The PDK used here is IHP SG13G2 with a modified .lib file: the timing, capacitance and power values were changed, while the .lef, .gds and wire RC files are unchanged. All results below are for the modified .lib, and differ from what the original PDK gives.

--- config.mk ---
export PLATFORM = ihp-sg13g2
export DESIGN_NAME = multicycle_control
export DESIGN_NICKNAME = d
export VERILOG_FILES = /design/src/rtl/multicycle_control.sv
export SDC_FILE = /design/constraint.sdc
export NUM_CORES = 1
export LEC_CHECK = 0
export ABC_CLOCK_PERIOD_IN_PS = 2290
export BUFFER_PORTS_ARGS = -buffer_cell sg13g2_buf_4
export CORE_MARGIN = 22
export CORE_UTILIZATION = 40
export DETAILED_ROUTE_END_ITERATION = 10
export LIB_FILES = /design/modified/sg13g2_stdcell_typ_1p20V_25C.lib
export PLACE_DENSITY = 0.66
export SLEW_MARGIN = 30
export SYNTH_ARGS = -nofsm -noshare
export SYNTH_HDL_FRONTEND = slang
export SYNTH_SLANG_ARGS = --single-unit
--- constraint.sdc ---
create_clock -name clk -period 2.29 [get_ports clk]
set_clock_uncertainty 0.1 [all_clocks]
set_input_delay 0.229 -clock clk [delete_from_list [all_inputs] [get_ports clk]]
set_output_delay 0.229 -clock clk [all_outputs]
set_load 0.02 [all_outputs]
--- src/rtl/multicycle_control.sv ---
// multicycle_control: main control FSM of the multicycle MIPS datapath, with
// variable-latency memory handshake, illegal-opcode and memory-timeout detection.
module multicycle_control #(
  parameter int TIMEOUT   = 255,
  parameter int CNT_WIDTH = 8
) (
  input  logic       clk,
  input  logic       rst_n,
  input  logic [5:0] opcode,
  input  logic       memReady,
  output logic       pcWrite,
  output logic       pcWriteCond,
  output logic       iorD,
  output logic       memRead,
  output logic       memWrite,
  output logic       irWrite,
  output logic       memToReg,
  output logic       regDst,
  output logic       regWrite,
  output logic       aluSrcA,
  output logic [1:0] aluSrcB,
  output logic [1:0] aluOp,
  output logic [1:0] pcSource,
  output logic       instrDone,
  output logic       illegalOp,
  output logic       busError,
  output logic [3:0] state
);
  typedef enum logic [3:0] {
    IDLE = 4'd0, FETCH = 4'd1, DECODE = 4'd2, MEM_ADDR = 4'd3, MEM_READ = 4'd4,
    MEM_WB = 4'd5, MEM_WRITE = 4'd6, R_EXEC = 4'd7, R_WB = 4'd8, I_EXEC = 4'd9,
    I_WB = 4'd10, BRANCH = 4'd11, JUMP = 4'd12
  } state_t;
  localparam logic [5:0] OP_R = 6'b000000, OP_LW = 6'b100011, OP_SW = 6'b101011,
    OP_BEQ = 6'b000100, OP_J = 6'b000010, OP_ADDI = 6'b001000, OP_ANDI = 6'b001100,
    OP_ORI = 6'b001101, OP_XORI = 6'b001110;
  state_t state_q, state_d;
  logic [CNT_WIDTH-1:0] wait_cnt_q, wait_cnt_d;
  logic instr_done_q, instr_done_d, illegal_op_q, illegal_op_d, bus_error_q, bus_error_d;
  logic waiting, timeout;
  always_comb begin
    waiting = state_q inside {FETCH, MEM_READ, MEM_WRITE};
    timeout = waiting && !memReady && wait_cnt_q == CNT_WIDTH'(TIMEOUT - 1);
    // Counter is zero outside wait states, so every entry into one starts from zero
    wait_cnt_d = (waiting && !memReady && !timeout) ? wait_cnt_q + CNT_WIDTH'(1) : '0;
    illegal_op_d = 1'b0;
    bus_error_d = timeout;
    instr_done_d = (state_q inside {MEM_WB, R_WB, I_WB, BRANCH, JUMP}) ||
                   (state_q == MEM_WRITE && memReady);
    state_d = state_q;
    case (state_q)
      IDLE:      state_d = FETCH;
      FETCH:     state_d = memReady ? DECODE : FETCH;
      DECODE: begin
        case (opcode)
          OP_R:                              state_d = R_EXEC;
          OP_LW, OP_SW:                      state_d = MEM_ADDR;
          OP_BEQ:                            state_d = BRANCH;
          OP_J:                              state_d = JUMP;
          OP_ADDI, OP_ANDI, OP_ORI, OP_XORI: state_d = I_EXEC;
          default: begin
            state_d = FETCH;
            illegal_op_d = 1'b1;
          end
        endcase
      end
      MEM_ADDR:  state_d = opcode == OP_SW ? MEM_WRITE : MEM_READ;
      MEM_READ:  state_d = memReady ? MEM_WB : timeout ? FETCH : MEM_READ;
      MEM_WRITE: state_d = (memReady || timeout) ? FETCH : MEM_WRITE;
      R_EXEC:    state_d = R_WB;
      I_EXEC:    state_d = I_WB;
      MEM_WB, R_WB, I_WB, BRANCH, JUMP: state_d = FETCH;
      default:   state_d = IDLE;
    endcase
  end
  always_ff @(posedge clk or negedge rst_n) begin
    if (!rst_n) begin
      state_q      <= IDLE;
      wait_cnt_q   <= '0;
      instr_done_q <= 1'b0;
      illegal_op_q <= 1'b0;
      bus_error_q  <= 1'b0;
    end else begin
      state_q      <= state_d;
      wait_cnt_q   <= wait_cnt_d;
      instr_done_q <= instr_done_d;
      illegal_op_q <= illegal_op_d;
      bus_error_q  <= bus_error_d;
    end
  end
  // Moore decode; only the FETCH IR/PC loads look at memReady
  always_comb begin
    {pcWrite, pcWriteCond, iorD, memRead, memWrite, irWrite, memToReg, regDst, regWrite, aluSrcA} = '0;
    aluSrcB = 2'b00;
    aluOp = 2'b00;
    pcSource = 2'b00;
    case (state_q)
      FETCH: begin
        memRead = 1'b1;
        aluSrcB = 2'b01;
        irWrite = memReady;
        pcWrite = memReady;
      end
      DECODE:    aluSrcB = 2'b11;
      MEM_ADDR: begin
        aluSrcA = 1'b1;
        aluSrcB = 2'b10;
      end
      MEM_READ: begin
        memRead = 1'b1;
        iorD = 1'b1;
      end
      MEM_WB: begin
        regWrite = 1'b1;
        memToReg = 1'b1;
      end
      MEM_WRITE: begin
        memWrite = 1'b1;
        iorD = 1'b1;
      end
      R_EXEC: begin
        aluSrcA = 1'b1;
        aluOp = 2'b10;
      end
      R_WB: begin
        regWrite = 1'b1;
        regDst = 1'b1;
      end
      I_EXEC: begin
        aluSrcA = 1'b1;
        aluSrcB = 2'b10;
        aluOp = opcode == OP_ADDI ? 2'b00 : 2'b11;
      end
      I_WB:      regWrite = 1'b1;
      BRANCH: begin
        aluSrcA = 1'b1;
        aluOp = 2'b01;
        pcWriteCond = 1'b1;
        pcSource = 2'b01;
      end
      JUMP: begin
        pcWrite = 1'b1;
        pcSource = 2'b10;
      end
      default: ;
    endcase
  end
  assign state     = state_q;
  assign instrDone = instr_done_q;
  assign illegalOp = illegal_op_q;
  assign busError  = bus_error_q;
endmodule

--- ihp-sg13g2_excerpts/config.mk ---
# From ihp-sg13g2/config.mk (excerpt)
# A value set with ?= is a default, which the design's own settings replace.
export DONT_USE_CELLS += \
sg13g2_lgcp_1 \
sg13g2_sighold \
sg13g2_slgcp_1 \
sg13g2_dfrbp_2
export CORE_MARGIN ?= 17.5
export PLACE_DENSITY ?= 0.65
export MIN_ROUTING_LAYER    ?= Metal2
export MAX_ROUTING_LAYER    ?= Metal5
--- ihp-sg13g2_excerpts/tech.lef ---
# From ihp-sg13g2/lef/sg13g2_tech.lef (excerpt)
LAYER Metal1
  TYPE ROUTING ;
  DIRECTION HORIZONTAL ;
  PITCH 0.42 ;
  WIDTH 0.16 ;
END Metal1
LAYER Metal2
  TYPE ROUTING ;
  DIRECTION VERTICAL ;
  PITCH 0.48 ;
  WIDTH 0.20 ;
END Metal2
LAYER Metal3
  TYPE ROUTING ;
  DIRECTION HORIZONTAL ;
  PITCH 0.42 ;
  WIDTH 0.20 ;
END Metal3
LAYER Metal4
  TYPE ROUTING ;
  DIRECTION VERTICAL ;
  PITCH 0.48 ;
  WIDTH 0.20 ;
END Metal4
LAYER Metal5
  TYPE ROUTING ;
  DIRECTION HORIZONTAL ;
  PITCH 0.42 ;
  WIDTH 0.20 ;
END Metal5
# From ihp-sg13g2/lef/sg13g2_stdcell.lef (excerpt)
SITE CoreSite
  CLASS CORE ;
  SIZE 0.48 BY 3.78 ;
END CoreSite
--- ihp-sg13g2_excerpts/setRC.tcl ---
# From ihp-sg13g2/setRC.tcl (excerpt)
# Resistance in kohm and capacitance in pF, per um of wire. Final timing uses extracted values instead.
set_layer_rc -layer Metal2 -resistance 2.53519E-03 -capacitance 1.69121E-04
set_layer_rc -layer Metal3 -resistance 1.54329E-03 -capacitance 1.82832E-04
set_layer_rc -layer Metal4 -resistance 6.31424E-04 -capacitance 1.66454E-04
set_layer_rc -layer Metal5 -resistance 6.84051E-04 -capacitance 8.57431E-05
set_wire_rc -signal -resistance 2.07259E-03 -capacitance 1.73072E-04
set_wire_rc -clock -resistance 2.48603E-03 -capacitance 1.44812E-04
--- ihp-sg13g2_excerpts/modified/cells.lib ---
/* modified .lib (not the original values) */
/* Excerpt of the modified library that the flow read. Cells: for some kinds of gate, the type with
   the most total area after synthesis of the first run. Some cells of the worst setup path after
   synthesis of the first run are included. Some of that path's arcs have their delay table, with
   only the index points near the path's slews and loads. Further tables are examples, with their
   first few index points only. Everything else is left out. */
/* /design/modified/sg13g2_stdcell_typ_1p20V_25C.lib (modified) */
library (sg13g2_stdcell_typ_1p20V_25C) {
  delay_model : table_lookup;
  capacitive_load_unit (1,pf);
  leakage_power_unit : "1pW";
  time_unit : "1ns";
  voltage_unit : "1V";
  nom_voltage : 1.2;
  power_lut_template (POWER_7x7ds1) {
    variable_1 : input_transition_time;
    variable_2 : total_output_net_capacitance;
  }
  lu_table_template (TIMING_DELAY_7x7ds1) {
    variable_1 : input_net_transition;
    variable_2 : total_output_net_capacitance;
  }
  power_lut_template (passive_POWER_7x1ds1) {
    variable_1 : input_transition_time;
  }
  cell (sg13g2_a21oi_1) {
    area : 9.072;
    cell_leakage_power : 88.1473;
    pin (Y) {
      direction : "output";
      function : "!((A1*A2)+B1)";
      timing () {
        related_pin : "A1";
        timing_sense : negative_unate;
        timing_type : combinational;
        cell_rise (TIMING_DELAY_7x7ds1) {
          index_1 ("0.0186, 0.0966, 0.174");
          index_2 ("0.001, 0.0234");
          values ( \
            "0.0384664, 0.146536", \
            "0.0595712, 0.173153", \
            "0.071124, 0.195531" \
          );
        }
      }
    }
    pin (A1) {
      direction : "input";
      capacitance : 0.00235086;
    }
    pin (A2) {
      direction : "input";
      capacitance : 0.0023786;
    }
    pin (B1) {
      direction : "input";
      capacitance : 0.00224507;
    }
  }
  cell (sg13g2_and2_1) {
    area : 9.072;
    cell_leakage_power : 82.566;
    pin (X) {
      direction : "output";
      function : "(A*B)";
      timing () {
        related_pin : "A";
        timing_sense : positive_unate;
        timing_type : combinational;
        cell_rise (TIMING_DELAY_7x7ds1) {
          index_1 ("0.0186, 0.0966, 0.174");
          index_2 ("0.001, 0.0234");
          values ( \
            "0.0762421, 0.155344", \
            "0.11326, 0.193482", \
            "0.137553, 0.218724" \
          );
        }
      }
    }
    pin (A) {
      direction : "input";
      capacitance : 0.00254256;
    }
    pin (B) {
      direction : "input";
      capacitance : 0.00253612;
    }
  }
  cell (sg13g2_buf_1) {
    area : 7.2576;
    cell_leakage_power : 114.73;
    pin (X) {
      direction : "output";
      function : "A";
      timing () {
        related_pin : "A";
        timing_sense : positive_unate;
        timing_type : combinational;
        cell_fall (TIMING_DELAY_7x7ds1) {
          index_1 ("0.0186, 0.0966, 0.174");
          index_2 ("0.0234, 0.039");
          values ( \
            "0.0938652, 0.124213", \
            "0.123658, 0.154064", \
            "0.142214, 0.172714" \
          );
        }
      }
    }
    pin (A) {
      direction : "input";
      capacitance : 0.00190125;
    }
  }
  cell (sg13g2_dfrbpq_1) {
    area : 48.9888;
    cell_leakage_power : 331.835;
    pin (Q) {
      direction : "output";
      function : "IQ";
      timing () {
        related_pin : "CLK";
        timing_sense : non_unate;
        timing_type : rising_edge;
        cell_fall (TIMING_DELAY_7x7ds1) {
          index_1 ("0.0186, 0.0966");
          index_2 ("0.001, 0.0234, 0.039");
          values ( \
            "0.185142, 0.250942, 0.292477", \
            "0.230273, 0.296224, 0.337924" \
          );
        }
      }
    }
    pin (CLK) {
      direction : "input";
      capacitance : 0.00310204;
      internal_power () {
        rise_power (passive_POWER_7x1ds1) {
          index_1 ("0.0186, 0.0966");
          values ( \
            "0.0121515, 0.0117266" \
          );
        }
      }
    }
    pin (D) {
      direction : "input";
      capacitance : 0.00158997;
    }
    pin (RESET_B) {
      direction : "input";
      capacitance : 0.00569706;
    }
    ff (IQ,IQN) {
      clear : "RESET_B'";
      clocked_on : "CLK";
      next_state : "D";
    }
  }
  cell (sg13g2_inv_1) {
    area : 5.4432;
    cell_leakage_power : 52.9227;
    pin (Y) {
      direction : "output";
      function : "!(A)";
      timing () {
        related_pin : "A";
        timing_sense : negative_unate;
        timing_type : combinational;
        cell_fall (TIMING_DELAY_7x7ds1) {
          index_1 ("0.0966, 0.174");
          index_2 ("0.001, 0.0234, 0.039");
          values ( \
            "0.0507958, 0.150848, 0.199017", \
            "0.0645207, 0.194426, 0.2511" \
          );
        }
      }
    }
    pin (A) {
      direction : "input";
      capacitance : 0.00275275;
    }
  }
  cell (sg13g2_mux2_1) {
    area : 18.144;
    cell_leakage_power : 128.096;
    pin (X) {
      direction : "output";
      function : "(!S*A0)+(S*A1)";
      timing () {
        related_pin : "A0";
        timing_sense : positive_unate;
        timing_type : combinational;
        cell_rise (TIMING_DELAY_7x7ds1) {
          index_1 ("0.0186, 0.0966");
          index_2 ("0.001, 0.0234, 0.039");
          values ( \
            "0.107312, 0.203237, 0.263532", \
            "0.155551, 0.251927, 0.312353" \
          );
        }
      }
    }
    pin (A0) {
      direction : "input";
      capacitance : 0.00241908;
    }
    pin (A1) {
      direction : "input";
      capacitance : 0.00250961;
    }
    pin (S) {
      direction : "input";
      capacitance : 0.00439377;
    }
  }
  cell (sg13g2_nand2b_1) {
    area : 9.072;
    cell_leakage_power : 92.605;
    pin (Y) {
      direction : "output";
      function : "!(!A_N*B)";
      timing () {
        related_pin : "A_N";
        timing_sense : positive_unate;
        timing_type : combinational;
        cell_rise (TIMING_DELAY_7x7ds1) {
          index_1 ("0.0186, 0.0966, 0.174");
          index_2 ("0.001, 0.0234, 0.039");
          values ( \
            "0.0447973, 0.101104, 0.138532", \
            "0.0734793, 0.130277, 0.167866", \
            "0.0915685, 0.148886, 0.186415" \
          );
        }
      }
    }
    pin (A_N) {
      direction : "input";
      capacitance : 0.00262335;
    }
    pin (B) {
      direction : "input";
      capacitance : 0.00353968;
    }
  }
  cell (sg13g2_nor2_1) {
    area : 7.2576;
    pin (Y) {
      direction : "output";
      function : "!(A+B)";
      timing () {
        related_pin : "B";
        timing_sense : negative_unate;
        timing_type : combinational;
        cell_rise (TIMING_DELAY_7x7ds1) {
          index_1 ("0.0186, 0.0966");
          index_2 ("0.001, 0.0234, 0.039");
          values ( \
            "0.0357981, 0.169563, 0.260557", \
            "0.0589015, 0.20522, 0.296315" \
          );
        }
      }
    }
    pin (A) {
      direction : "input";
      capacitance : 0.00282783;
    }
    pin (B) {
      direction : "input";
      capacitance : 0.00271473;
    }
  }
  cell (sg13g2_nor3_1) {
    area : 9.072;
    cell_leakage_power : 47.5421;
    pin (Y) {
      direction : "output";
      function : "!(A+B+C)";
      timing () {
        related_pin : "C";
        timing_sense : negative_unate;
        timing_type : combinational;
        cell_rise (TIMING_DELAY_7x7ds1) {
          index_1 ("0.0186, 0.0966, 0.174");
          index_2 ("0.001, 0.0234, 0.039");
          values ( \
            "0.0555197, 0.258462, 0.396442", \
            "0.0807273, 0.288173, 0.426695", \
            "0.0973617, 0.318803, 0.457009" \
          );
        }
      }
      internal_power () {
        related_pin : "C";
        rise_power (POWER_7x7ds1) {
          index_1 ("0.0186, 0.0966, 0.174");
          index_2 ("0.001, 0.0234, 0.039");
          values ( \
            "0.00343852, 0.00381676, 0.00380931", \
            "0.00328226, 0.00356842, 0.00358588", \
            "0.00341858, 0.00350387, 0.003522" \
          );
        }
      }
    }
    pin (A) {
      direction : "input";
      capacitance : 0.00280021;
    }
    pin (B) {
      direction : "input";
      capacitance : 0.0028107;
    }
    pin (C) {
      direction : "input";
      capacitance : 0.00269585;
    }
  }
  cell (sg13g2_o21ai_1) {
    area : 9.072;
    cell_leakage_power : 102.578;
    pin (Y) {
      direction : "output";
      function : "!((A1+A2)*B1)";
      timing () {
        related_pin : "A1";
        timing_sense : negative_unate;
        timing_type : combinational;
        cell_rise (TIMING_DELAY_7x7ds1) {
          index_1 ("0.0186, 0.0966, 0.174");
          index_2 ("0.001, 0.0234");
          values ( \
            "0.0574837, 0.192319", \
            "0.0819995, 0.220188", \
            "0.0979402, 0.244038" \
          );
        }
      }
      internal_power () {
        related_pin : "B1";
        rise_power (POWER_7x7ds1) {
          index_1 ("0.0186, 0.0966");
          index_2 ("0.001, 0.0234");
          values ( \
            "0.00167436, 0.0021821", \
            "0.00152273, 0.00194875" \
          );
        }
      }
    }
    pin (A1) {
      direction : "input";
      capacitance : 0.00313554;
    }
    pin (A2) {
      direction : "input";
      capacitance : 0.00310676;
    }
    pin (B1) {
      direction : "input";
      capacitance : 0.00298496;
    }
  }
  cell (sg13g2_or2_1) {
    area : 9.072;
    pin (X) {
      direction : "output";
      function : "(A+B)";
      timing () {
        related_pin : "A";
        timing_sense : positive_unate;
        timing_type : combinational;
        cell_rise (TIMING_DELAY_7x7ds1) {
          index_1 ("0.0966, 0.174, 0.3294");
          index_2 ("0.001, 0.0234");
          values ( \
            "0.0897892, 0.153627", \
            "0.112797, 0.177469", \
            "0.1461, 0.212593" \
          );
        }
      }
    }
    pin (A) {
      direction : "input";
      capacitance : 0.00239469;
    }
    pin (B) {
      direction : "input";
      capacitance : 0.00222821;
    }
  }
  cell (sg13g2_or4_1) {
    area : 14.5152;
    cell_leakage_power : 83.153;
    pin (X) {
      direction : "output";
      function : "(A+B+C+D)";
    }
    pin (A) {
      direction : "input";
      capacitance : 0.00251021;
    }
    pin (B) {
      direction : "input";
      capacitance : 0.00242224;
    }
    pin (C) {
      direction : "input";
      capacitance : 0.00239046;
    }
    pin (D) {
      direction : "input";
      capacitance : 0.00231082;
    }
  }
  cell (sg13g2_xnor2_1) {
    area : 14.5152;
    cell_leakage_power : 148.023;
    pin (Y) {
      direction : "output";
      function : "!(A^B)";
      timing () {
        related_pin : "A";
        timing_sense : non_unate;
        timing_type : combinational;
        cell_rise (TIMING_DELAY_7x7ds1) {
          index_1 ("0.0186, 0.0966, 0.174");
          index_2 ("0.001, 0.0234, 0.039");
          values ( \
            "0.069627, 0.238611, 0.353724", \
            "0.10488, 0.279786, 0.395365", \
            "0.12678, 0.31535, 0.431927" \
          );
        }
      }
    }
    pin (A) {
      direction : "input";
      capacitance : 0.00500339;
    }
    pin (B) {
      direction : "input";
      capacitance : 0.0045286;
    }
  }
}
(results with the modified .lib)
The excerpt's cells in the synthesized netlist of the first run.
Cells by type: dfrbpq_1 (count 15, area of all instances 734.8 µm²); nor3_1 (count 14, area of all instances 127.0 µm²); o21ai_1 (count 11, area of all instances 99.8 µm²); nor2_1 (count 11, area of all instances 79.8 µm²); and2_1 (count 8, area of all instances 72.6 µm²); xnor2_1 (count 5, area of all instances 72.6 µm²); buf_1 (count 9, area of all instances 65.3 µm²); a21oi_1 (count 7, area of all instances 63.5 µm²); nand2b_1 (count 7, area of all instances 63.5 µm²); inv_1 (count 8, area of all instances 43.5 µm²); or4_1 (count 3, area of all instances 43.5 µm²); or2_1 (count 3, area of all instances 27.2 µm²); mux2_1 (count 1, area of all instances 18.1 µm²); other types (14) (count 41, area of all instances 448.1 µm²); all cells (count 143, area of all instances 1959.5 µm²).

Slew, load and delay along the worst setup path after synthesis of the first run. No wires, ideal clock.

Kind: register to output. Launch clock arrival: 0.0000 ns.

Arcs: dfrbpq_1 (timing arc CLK -> Q, edges rise -> fall, slew at the input 0.0000 ns, fanout 2, load capacitance 0.0219 pF, arc delay 0.2357 ns); buf_1 (timing arc A -> X, edges fall -> fall, slew at the input 0.0892 ns, fanout 8, load capacitance 0.0245 pF, arc delay 0.1229 ns); nor2_1 (timing arc B -> Y, edges fall -> rise, slew at the input 0.0726 ns, fanout 3, load capacitance 0.0090 pF, arc delay 0.1029 ns); inv_1 (timing arc A -> Y, edges rise -> fall, slew at the input 0.1026 ns, fanout 2, load capacitance 0.0048 pF, arc delay 0.0693 ns); nor3_1 (timing arc C -> Y, edges fall -> rise, slew at the input 0.0473 ns, fanout 2, load capacitance 0.0224 pF, arc delay 0.2601 ns); or2_1 (timing arc A -> X, edges rise -> rise, slew at the input 0.3148 ns, fanout 1, load capacitance 0.0200 pF, arc delay 0.1992 ns).

Arrival time: 0.9902 ns. Data required time: 1.9610 ns. Slack: 0.9708 ns.

(results with the modified .lib)
==> summary.txt, run 1 <==
Outcome
  – Status: finished, final reports clean

Synth
  – Commonest cells in the netlist: dfrbpq_1 (15), nor3_1 (14), nor2_1 (11), o21ai_1 (11), buf_1 (9)
  – Syn avg cell area: about 14 sq um
  – Most used flip-flop cell after synthesis: dfrbpq_1
  – Post-Synthesis Cells: 143
  – Synth Register Bits: 15
  – Synth unique cells: 27
  – Largest area contributor in the netlist: dfrbpq_1
  – Yosys warning count: 1
  – Yosys top cell area share: 37.50%
  – Count leader, synth: dfrbpq_1
  – Area contributors post-synth: dfrbpq_1 (38%), nor3_1 (6.5%), o21ai_1 (5.1%), nor2_1 (4.1%), and2_1 (3.7%)
  – Post-synthesis sequential area ratio: 37.50%
  – Syn Nets: about 150
  – Cell area after synthesis: 1960 sq um

Power
  – VDD IR max: 3.568 mV
  – Seq pwr share: 43.4%
  – Clock group share of total power: 11.5%
  – Net switching power: around 0.41 mW
  – Sw frac: 34.64%
  – Internal: 0.7749 mW
  – PwrDens: about 480 nW/um^2
  – Comb pwr share: around 45%
  – Lkg Pwr: 90.51 nW

Timing
  – Max Slew Vio Count: 0
  – Final setup margin: ~0.9 ns
  – Period utilisation layout: 59.88%
  – Max-fanout violation count: 0
  – Worst slew margin: 88.44%
  – Setup TNS: 0 ns
  – RSZ-0062 raised after global routing: false
  – Final hold vios: 0
  – Worst Max-Slew Pin Slew: between 0.2 and 0.3 ns
  – Setup violators final: 0
  – Min Clock Period, post-route: 1.371 ns
  – Final hold slack: 0.1504 ns
  – Max frequency: roughly 730 MHz

Drt
  – Routed Antenna Nets: 0
  – WL/cell: 22.32 microns
  – Top routing layer in use: Metal5
  – Vias: 1045
  – Metal3 wire len: 1739 microns
  – WL Metal2: about 2100 microns
  – Initial DRT Pass Iterations: 4
  – # DRC: 0
  – Wirelength, routed: 3951 microns
  – Routed length on Metal4: 57 microns
  – Via/cell ratio: 5.904
  – DR iter-0 viols: 54

Final layout
  – Register area: 734.8 sq um
  – Final nets: 187
  – # diodes: 0
  – Area of the multi-input gates: 1092 sq um
  – Fillers: about 280
  – P&R area growth vs syn: 25.46%
  – Share of layout cells above drive strength 1: 22.03%

Setup path
  – CP Launch Point: state[2]$_DFF_PN0_
  – Reg2reg setup slack: 0.99 ns
  – Reg2reg end: wait_cnt_q[7]$_DFF_PN0_
  – CP Data Arrival Time: 1.04 ns
  – CP endpoint kind: primary output
  – CP Launch Type: flop
  – Critical path class: flop to primary output
  – R2R cell count: 4
  – Worst EP required: 1.96 ns
  – Worst r2r src: state[0]$_DFF_PN0_
  – CP Max Fanout: 8

Clocking
  – Clock Latency Late Sink: 0.15 ns
  – Setup Fix Bufs, Post-CTS: 0
  – Clk slew on worst S/H paths: 0.03 ns
  – CTS buffer count: 5
  – Cts repair resizes: 0
  – CTS Buffer Depth: 2
  – CTS root buf: buf_4
  – H-tree depth: 2
  – Hold Buf Count CTS: 0
  – CTS tree: built
  – Clk sink count: 15

Global route
  – Grt total ovfl: 0
  – All-Layer GR Usage: 4.578%
  – First-pass GRT wire length: approximately 6600 microns
  – Largest net degree at the start of global routing: 9
  – Initial antenna violation count: 0
  – Vias in the first global route: between 1k and 1.5k

Floorplan
  – Site row count: 18
  – Initial Util: 41.38%
  – Die height: 114.0 microns
  – Chip Width: 114.0 microns
  – DIE AREA: 12990 sq um
  – I/O pins: 32
  – Tap cells: 0
  – Core area: 4736 sq um

Place
  – Pre-CTS worst setup slack: a little under 1 ns
  – Port bufs: 31
  – Routability cong.: 0.5164
  – Final HPWL DP: 3281 microns

Flow run
  – Max cap viols: 0

Worst hold path
  – Endpoint of the worst hold path: busError$_DFF_PN0_
  – HP Class: input port to flop
  – Beginning of the worst hold path: memReady
  – Cell count of the worst hold path: 2
[cells by family after synthesis]
| group | after synthesis | share of synthesized area, % |
|---|---|---|
| and+or+nand+nor | 78 | 37.41 |
| AOI/OAI and AO/OA | 23 | 11.48 |
| buffers and inverters | 18 | 6.760 |
| DFF | 15 | 37.50 |
| xor gates and xnor gates | 8 | 5.926 |
| muxes | 1 | 0.9260 |
[worst max path at each step]
stage          slack (ns)  cells after the start                       to
2_1_floorplan        0.97                      5                  pcWrite
3_3_place_gp         0.99                      4  wait_cnt_q[2]$_DFF_PN0_
3_5_place_dp         0.98                      4  wait_cnt_q[6]$_DFF_PN0_
4_1_cts              0.90                      6                 aluOp[1]
5_1_grt              0.82                      5               aluSrcB[1]
6_report             0.92                      6                 aluOp[1]
[stage by stage]
| step | instances | total power [mW] | instance area [sq um] | util [%] |
|---|---|---|---|---|
| global placement | 171 | 1.063 | 2371 | 50.08 |
| global route | 177 | 1.268 | 2459 | 51.92 |
| CTS | 177 | 1.203 | 2459 | 51.92 |
| detailed placement | 171 | 1.065 | 2371 | 50.08 |
| floorplan | 143 | 0.8524 | 1960 | - |
| finish | 177 | 1.186 | 2459 | 51.92 |
[cell type report]
class                   instances  share of cell area, %
clock buffers                   6                  3.542
multi-input cells             110                  44.43
inverters                       8                  1.771
flip-flops and latches         15                  29.89
repair buffers                 38                  20.37
[metal layers]
layer,track usage (%),up-vias
Metal1,-,571
Metal2,11.81,455
Metal3,7.127,17
Metal4,0,2
Metal5,0,-
[cells in the final DEF (no fill, tap or decap), types with 3 or more instances in the layout]
cell type	count
or4_1	3
or2_1	3
xor2_1	3
a21oi_1	7
nand3_1	7
nor4_1	4
nand2b_1	7
inv_1	8
nor2b_1	5
xnor2_1	5
buf_1	7
nor2_1	11
dfrbpq_1	15
nor3_1	14
nand2_1	8
and2_1	8
buf_4	37
o21ai_1	11
[state kept, by name, summed over array words and instances, names as in the netlist]
name and cells:
busError 1, instrDone 1, wait_cnt_q 8, state 4, illegalOp 1
[power groups by stage]
| stage | Combinational, mW | Sequential [mW] | Clock, mW |
|---|---|---|---|
| floorplan | 0.333 | 0.520 | 0 |
| global placement | 0.546 | 0.517 | 0 |
| detailed placement | 0.546 | 0.519 | 0 |
| CTS | 0.548 | 0.516 | 0.140 |
| global route | 0.595 | 0.521 | 0.153 |
| finish | 0.534 | 0.515 | 0.137 |
[worst max-delay path, stage by stage (launching register included)]
cell,delay [ns]
dfrbpq_1,0.27
buf_1,0.15
nand2b_1,0.18
nor2_1,0.09
o21ai_1,0.05
a21oi_1,0.06
buf_4,0.10
Power figures use the tool's default switching activity.
==> run 2, diff against run 1 <==
ABC_CLOCK_PERIOD_IN_PS = 1300   (was 2290)
clock period = 1.3 ns   (was 2.29 ns; I/O delays follow)
(results with the modified .lib)
==> summary.txt, run 2 (synthesized netlist as in run 1, its figures left out) <==
Worst hold path
  – HP Class: input port to flop (unchanged)
  – Beginning of the worst hold path: memReady (unchanged)

Final layout
  – Fillers: 302 (was 279)
  – Non-filler cells, final: 185 (was 177)
  – Register area: 736.6 sq um (was 734.8 sq um)
  – Share of layout cells above drive strength 1: 24.32% (was 22.03%)
  – Max reg flops: 8 (unchanged)
  – Most frequent cells in the layout: buf_4 (37), dfrbpq_1 (14), buf_1 (14), nor3_1 (13), o21ai_1 (11) (was buf_4 (37), dfrbpq_1 (15), nor3_1 (14), nor2_1 (11), o21ai_1 (11))
  – # diodes: 0 (unchanged)
  – P&R area growth vs syn: 29.63% (was 25.46%)
  – Most flop-heavy register: wait_cnt_q (unchanged)
  – Post-layout util: 53.64% (was 51.92%)
  – Final nets: 195 (was 187)
  – Area of the multi-input gates: 1112 sq um (was 1092 sq um)
  – Commonest non-fill, non-tap cell in the layout: buf_4 (unchanged)

Timing
  – Final hold vios: 0 (unchanged)
  – Worst slew margin: 93.39% (was 88.44%)
  – Min Clock Period, post-route: 1.205 ns
  – Max frequency: 829.8 MHz
  – Setup violators final: 0 (unchanged)
  – Worst Max-Slew Pin Slew: 0.1657 ns (was 0.2899 ns)
  – RSZ-0062 raised after global routing: false (unchanged)
  – Max-fanout violation count: 0 (unchanged)
  – Period utilisation layout: between 90% and 100%
  – Max Slew Vio Count: 0 (unchanged)
  – Setup TNS: 0 ns (unchanged)

Setup path
  – Worst r2r src: state[1]$_DFF_PN0_ (was state[0]$_DFF_PN0_)
  – Critical path class: flop to primary output (unchanged)
  – CP Launch Type: flop (unchanged)
  – Worst EP required: 1.07 ns (was 1.96 ns)
  – CP Data Arrival Time: 0.98 ns (was 1.04 ns)
  – CP Max Fanout: 7 (was 8)
  – CP Launch Point: state[2]$_DFF_PN0_ (unchanged)
  – CP endpoint kind: primary output (unchanged)

Place
  – Final HPWL DP: 3398 microns (was 3281 microns)
  – Port bufs: 31 (unchanged)
  – Routability cong.: 0.5197 (was 0.5164)
  – DP Cell Count: 179 (was 171)

Power
  – PwrDens: 845.8 nW/um^2 (was 482.3 nW/um^2)
  – Seq pwr share: 41.8% (was 43.4%)
  – Lkg Pwr: 86.12 nW (was 90.51 nW)
  – Internal: 1.403 mW (was 0.7749 mW)
  – Comb pwr share: 47.3% (was 45.0%)
  – Net switching power: 0.7451 mW (was 0.4108 mW)
  – Power Total: 2.149 mW (was 1.186 mW)
  – VDD IR max: 6.066 mV (was 3.568 mV)
  – Sw frac: 34.68% (was 34.64%)
  – Clock group share of total power: 10.9% (was 11.5%)

Floorplan
  – Core area: 4736 sq um (unchanged)
  – I/O pins: 32 (unchanged)
  – Chip Width: 114.0 microns (unchanged)
  – Tap cells: 0 (unchanged)
  – Site row count: 18 (unchanged)
  – Initial Util: 41.38% (unchanged)
  – DIE AREA: 12990 sq um (unchanged)
  – Die height: 114.0 microns (unchanged)

Global route
  – Initial antenna violation count: 0 (unchanged)
  – Largest net degree at the start of global routing: 9 (unchanged)
  – Grt total ovfl: 0 (unchanged)
  – Vias in the first global route: 1137 (was 1099)
  – First-pass GRT wire length: 6717 microns (was 6552 microns)
  – All-Layer GR Usage: 4.717% (was 4.578%)

Clocking
  – Clk sink count: 15 (unchanged)
  – H-tree depth: 2 (unchanged)
  – CTS buffer count: 5 (unchanged)
  – CTS Buffer Depth: 2 (unchanged)
  – Clock Latency Late Sink: 0.15 ns (about the same)
  – CTS root buf: buf_4 (unchanged)
  – Clk slew on worst S/H paths: 0.03 ns (about the same)
  – CTS tree: built (unchanged)
  – Hold Buf Count CTS: 0 (unchanged)

Outcome
  – Status: finished, final reports clean (unchanged)

Flow run
  – Max cap viols: 0 (unchanged)

Drt
  – # DRC: 0 (unchanged)
  – DR iter-0 viols: 82 (was 54)
  – Vias: 1095 (was 1045)
  – WL/cell: 21.99 microns (was 22.32 microns)
  – Wirelength, routed: 4069 microns (was 3951 microns)
  – Routed Antenna Nets: 0 (unchanged)
  – Via/cell ratio: 5.919 (was 5.904)
  – Initial DRT Pass Iterations: 4 (unchanged)
-- run 2: what timing repair did --
item                       CTS  global route
setup buffers                0             0
gates resized for setup      0             5
setup endpoints to repair    0             3
hold endpoints to repair     0             0
-- run 2: cell type report --
type                            instances  share of cell area [%]
Clock buffer                            6                   3.429
Inverter                                8                   1.714
Multi-Input combinational cell        110                   43.79
Sequential cell                        15                   29.00
Timing Repair Buffer                   46                   22.07
-- run 2: power by group through the flow --
stage	sequential, mW	combinational, mW	clock (mW)
2_1_floorplan	0.916	0.586	0
3_3_place_gp	0.897	1.00	0
3_5_place_dp	0.902	1.01	0
4_1_cts	0.896	1.01	0.243
5_1_grt	0.907	1.13	0.261
6_report	0.898	1.02	0.235
-- run 2: metrics by stage --
step                      hold slack [ns]  instance area [sq um]  worst slack [ns]
final                             0.05082                   2540           0.09490
after CTS                         0.04408                   2518          0.001430
after global routing              0.06397                   2540          0.007708
after detailed placement           0.2049                   2431            0.1756
after floorplan                    0.1464                   1960           0.06131
after global placement             0.2121                   2431            0.1911
-- run 2: worst paths after layout --
kind | end | slack [ns] | cells past startpoint
worst max register to register | state[0]$_DFF_PN0_ | 0.14 | 6
worst min register to register | wait_cnt_q[0]$_DFF_PN0_ | 0.29 | 1
max in group asynchronous | state[3]$_DFF_PN0_ | 0.79 | 2
worst min-delay path | busError$_DFF_PN0_ | 0.05 | 2
min in group asynchronous | wait_cnt_q[1]$_DFF_PN0_ | 0.09 | 1
worst max-delay path | pcWrite | 0.09 | 6
-- run 2: critical path, cell delays in order, from the launching register on --
cell and delay [ns]:
dfrbpq_1 0.24, buf_1 0.13, nor2_2 0.11, inv_1 0.08, nor3_2 0.09, or2_1 0.10, buf_4 0.08
-- run 2: routing by layer --
metal / up-vias / track usage, % / routed length [microns]
Metal1: 591 / - / -
Metal2: 494 / 12.62 / 2309
Metal3: 10 / 7.013 / 1737
Metal4: 0 / 0 / 22
Metal5: - / 0 / 0
==> run 3, diff against run 2 <==
ABC_CLOCK_PERIOD_IN_PS = 1550   (was 1300)
CORE_AREA = 22 22 85 88   (was not set)
CORE_MARGIN = not set   (was 22)
CORE_UTILIZATION = not set   (was 40)
DIE_AREA = 0 0 107 110   (was not set)
PLACE_DENSITY = 0.79   (was 0.66)
clock period = 1.55 ns   (was 1.3 ns; I/O delays follow)
(results with the modified .lib)
==> summary.txt, run 3 (synthesized netlist as in run 1, its figures left out) <==
Final layout
  – Fin area: 2448 sq um (was 2540 sq um)
  – P&R area growth vs syn: 24.91% (was 29.63%)
  – Share of layout cells above drive strength 1: 22.35% (was 24.32%)
  – Commonest non-fill, non-tap cell in the layout: buf_4 (unchanged)
  – Most flop-heavy register: wait_cnt_q (unchanged)
  – Most frequent cells in the layout: buf_4 (32), dfrbpq_1 (15), nor3_1 (14), nor2_1 (11), o21ai_1 (11) (was buf_4 (37), dfrbpq_1 (14), buf_1 (14), nor3_1 (13), o21ai_1 (11))
  – Final nets: 189 (was 195)
  – Max reg flops: 8 (unchanged)
  – # diodes: 0 (unchanged)
  – Non-filler cells, final: 179 (was 185)

Floorplan
  – DIE AREA: 11770 sq um (was 12990 sq um)
  – Core area: 4041 sq um (was 4736 sq um)
  – Chip Width: 107 microns (was 114.0 microns)
  – I/O pins: 32 (unchanged)
  – Die height: 110 microns (was 114.0 microns)
  – Tap cells: 0 (unchanged)
  – Initial Util: 48.50% (was 41.38%)
  – Site row count: 17 (was 18)

Setup path
  – CP peak stage delay: 0.29 ns (was 0.24 ns)
  – CP Data Arrival Time: 1.14 ns (was 0.98 ns)
  – Worst EP required: 1.29 ns (was 1.07 ns)
  – WP buf/inv: 2 (was 3)
  – CP Max Fanout: 8 (was 7)
  – Worst r2r src: state[1]$_DFF_PN0_ (unchanged)
  – CP endpoint kind: primary output (unchanged)
  – Critical-path cell list: buf_1 > nor2_1 > and3_1 > or2_1 > buf_4 (was buf_1 > nor2_2 > inv_1 > nor3_2 > or2_1 > buf_4)
  – Reg2reg end: wait_cnt_q[1]$_DFF_PN0_ (was state[0]$_DFF_PN0_)
  – Slowest cell on the critical path: dfrbpq_1 (unchanged)
  – CP Launch Type: flop (unchanged)
  – Crit path max-delay family: simple AND/OR/NAND/NOR gates (unchanged)
  – Reg2reg setup slack: 0.23 ns (was 0.14 ns)
  – R2R cell count: 4 (was 6)
  – Critical path class: flop to primary output (unchanged)

Timing
  – Min Clock Period, post-route: 1.392 ns
  – RSZ-0062 raised after global routing: false (unchanged)
  – Max Slew Vio Count: 0 (unchanged)
  – Worst Max-Slew Pin Slew: 0.2746 ns (was 0.1657 ns)
  – Max-fanout violation count: 0 (unchanged)
  – Setup violators final: 0 (unchanged)
  – Worst slew margin: 89.05% (was 93.39%)
  – Setup TNS: 0 ns (unchanged)
  – Final hold vios: 0 (unchanged)
  – Max frequency: 718.4 MHz
  – Period utilisation layout: 89.81%
  – Final setup margin: 0.1580 ns (was 0.09490 ns)

Power
  – VDD IR max: 10.17 mV (was 6.066 mV)
  – Comb pwr share: 46.8% (was 47.3%)
  – Clock group share of total power: 9.2% (was 10.9%)
  – Net switching power: 0.6295 mW (was 0.7451 mW)
  – Sw frac: 36.32% (was 34.68%)
  – Lkg Pwr: 69.04 nW (was 86.12 nW)
  – Seq pwr share: 43.9% (was 41.8%)
  – Internal: 1.104 mW (was 1.403 mW)
  – PwrDens: 708.1 nW/um^2 (was 845.8 nW/um^2)

Clocking
  – CTS root buf: buf_2 (was buf_4)
  – CTS buffer count: 5 (unchanged)
  – Clk sink count: 15 (unchanged)
  – Setup Fix Bufs, Post-CTS: 0 (unchanged)
  – Clk slew on worst S/H paths: 0.05 ns (was 0.03 ns)
  – CTS Buffer Depth: 2 (unchanged)
  – CTS tree: built (unchanged)
  – Cts repair resizes: 0 (unchanged)
  – Hold Buf Count CTS: 0 (unchanged)
  – Clock Latency Late Sink: 0.16 ns (was 0.15 ns)
  – H-tree depth: 2 (unchanged)

Global route
  – Largest net degree at the start of global routing: 9 (unchanged)
  – First-pass GRT wire length: 6984 microns (was 6717 microns)
  – Metal4 Use GR: 0.08170% (was 0%)
  – Grt total ovfl: 0 (unchanged)
  – Vias in the first global route: 1089 (was 1137)
  – Initial antenna violation count: 0 (unchanged)
  – GR peak layer: Metal2 (unchanged)
  – Grt Metal3 use: 7.643% (was 7.013%)
  – All-Layer GR Usage: 5.508% (was 4.717%)
  – GR Util Metal2: 15.16% (was 12.62%)

Worst hold path
  – Cell count of the worst hold path: 2 (unchanged)
  – Beginning of the worst hold path: memReady (unchanged)
  – HP Class: input port to flop (unchanged)
  – Endpoint of the worst hold path: busError$_DFF_PN0_ (unchanged)

Drt
  – Vias: 1082 (was 1095)
  – Routed Antenna Nets: 0 (unchanged)
  – Wirelength, routed: 4336 microns (was 4069 microns)
  – DR iter-0 viols: 88 (was 82)
  – # DRC: 0 (unchanged)
  – Initial DRT Pass Iterations: 4 (unchanged)
  – WL/cell: 24.22 microns (was 21.99 microns)
  – Via/cell ratio: 6.045 (was 5.919)

Place
  – Final HPWL DP: 3583 microns (was 3398 microns)
  – DP Cell Count: 173 (was 179)
  – Post-DP Area: 2388 sq um (was 2431 sq um)
  – Pre-CTS worst setup slack: 0.2606 ns (was 0.1756 ns)
  – Port bufs: 31 (unchanged)
  – Routability cong.: 0.5149 (was 0.5197)

Outcome
  – Status: finished, final reports clean (unchanged)

Flow run
  – Max cap viols: 0 (unchanged)
run 3: changes by cell type in the layout (fill, tap and decap cells not counted), sizes merged:
cell,change
buf,-6
run 3: power groups by stage:
stage	Combinational, mW	Clock, mW	Sequential [mW]
final	0.812	0.160	0.761
after global routing	0.892	0.184	0.770
after CTS	0.819	0.166	0.761
after detailed placement	0.817	0	0.769
after global placement	0.805	0	0.763
after floorplan	0.491	0	0.768
run 3: per-layer routing:
metal | routed length, microns | share of wire, %
Metal5 | 0 | 0
Metal2 | 2516 | 58
Metal4 | 117 | 2.7
Metal3 | 1701 | 39
run 3: metrics by stage:
step	hold WS [ns]	utilization [%]	total power, mW
final	0.07855	60.57	1.733
after floorplan	0.1714	-	1.259
after global routing	0.07169	60.57	1.846
after global placement	0.2386	59.09	1.568
after CTS	0.07099	60.57	1.747
after detailed placement	0.2413	59.09	1.586
run 3: layout make-up:
type / count / area (sq um)
Sequential cell: 15 / 734.8
Multi-Input combinational cell: 110 / 1092
Clock buffer: 6 / 59.88
Fill cell: 223 / 1593
Timing Repair Buffer: 40 / 517.1
Inverter: 8 / 43.55
run 3: worst max-delay path by stage:
stage                       startpoint                 endpoint  cells after the start
global placement    state[0]$_DFF_PN0_  wait_cnt_q[6]$_DFF_PN0_                      4
floorplan           state[3]$_DFF_PN0_                  pcWrite                      5
finish              state[0]$_DFF_PN0_                  pcWrite                      5
CTS                 state[2]$_DFF_PN0_                  pcWrite                      6
global route        state[0]$_DFF_PN0_                  pcWrite                      5
detailed placement  state[1]$_DFF_PN0_  wait_cnt_q[1]$_DFF_PN0_                      4
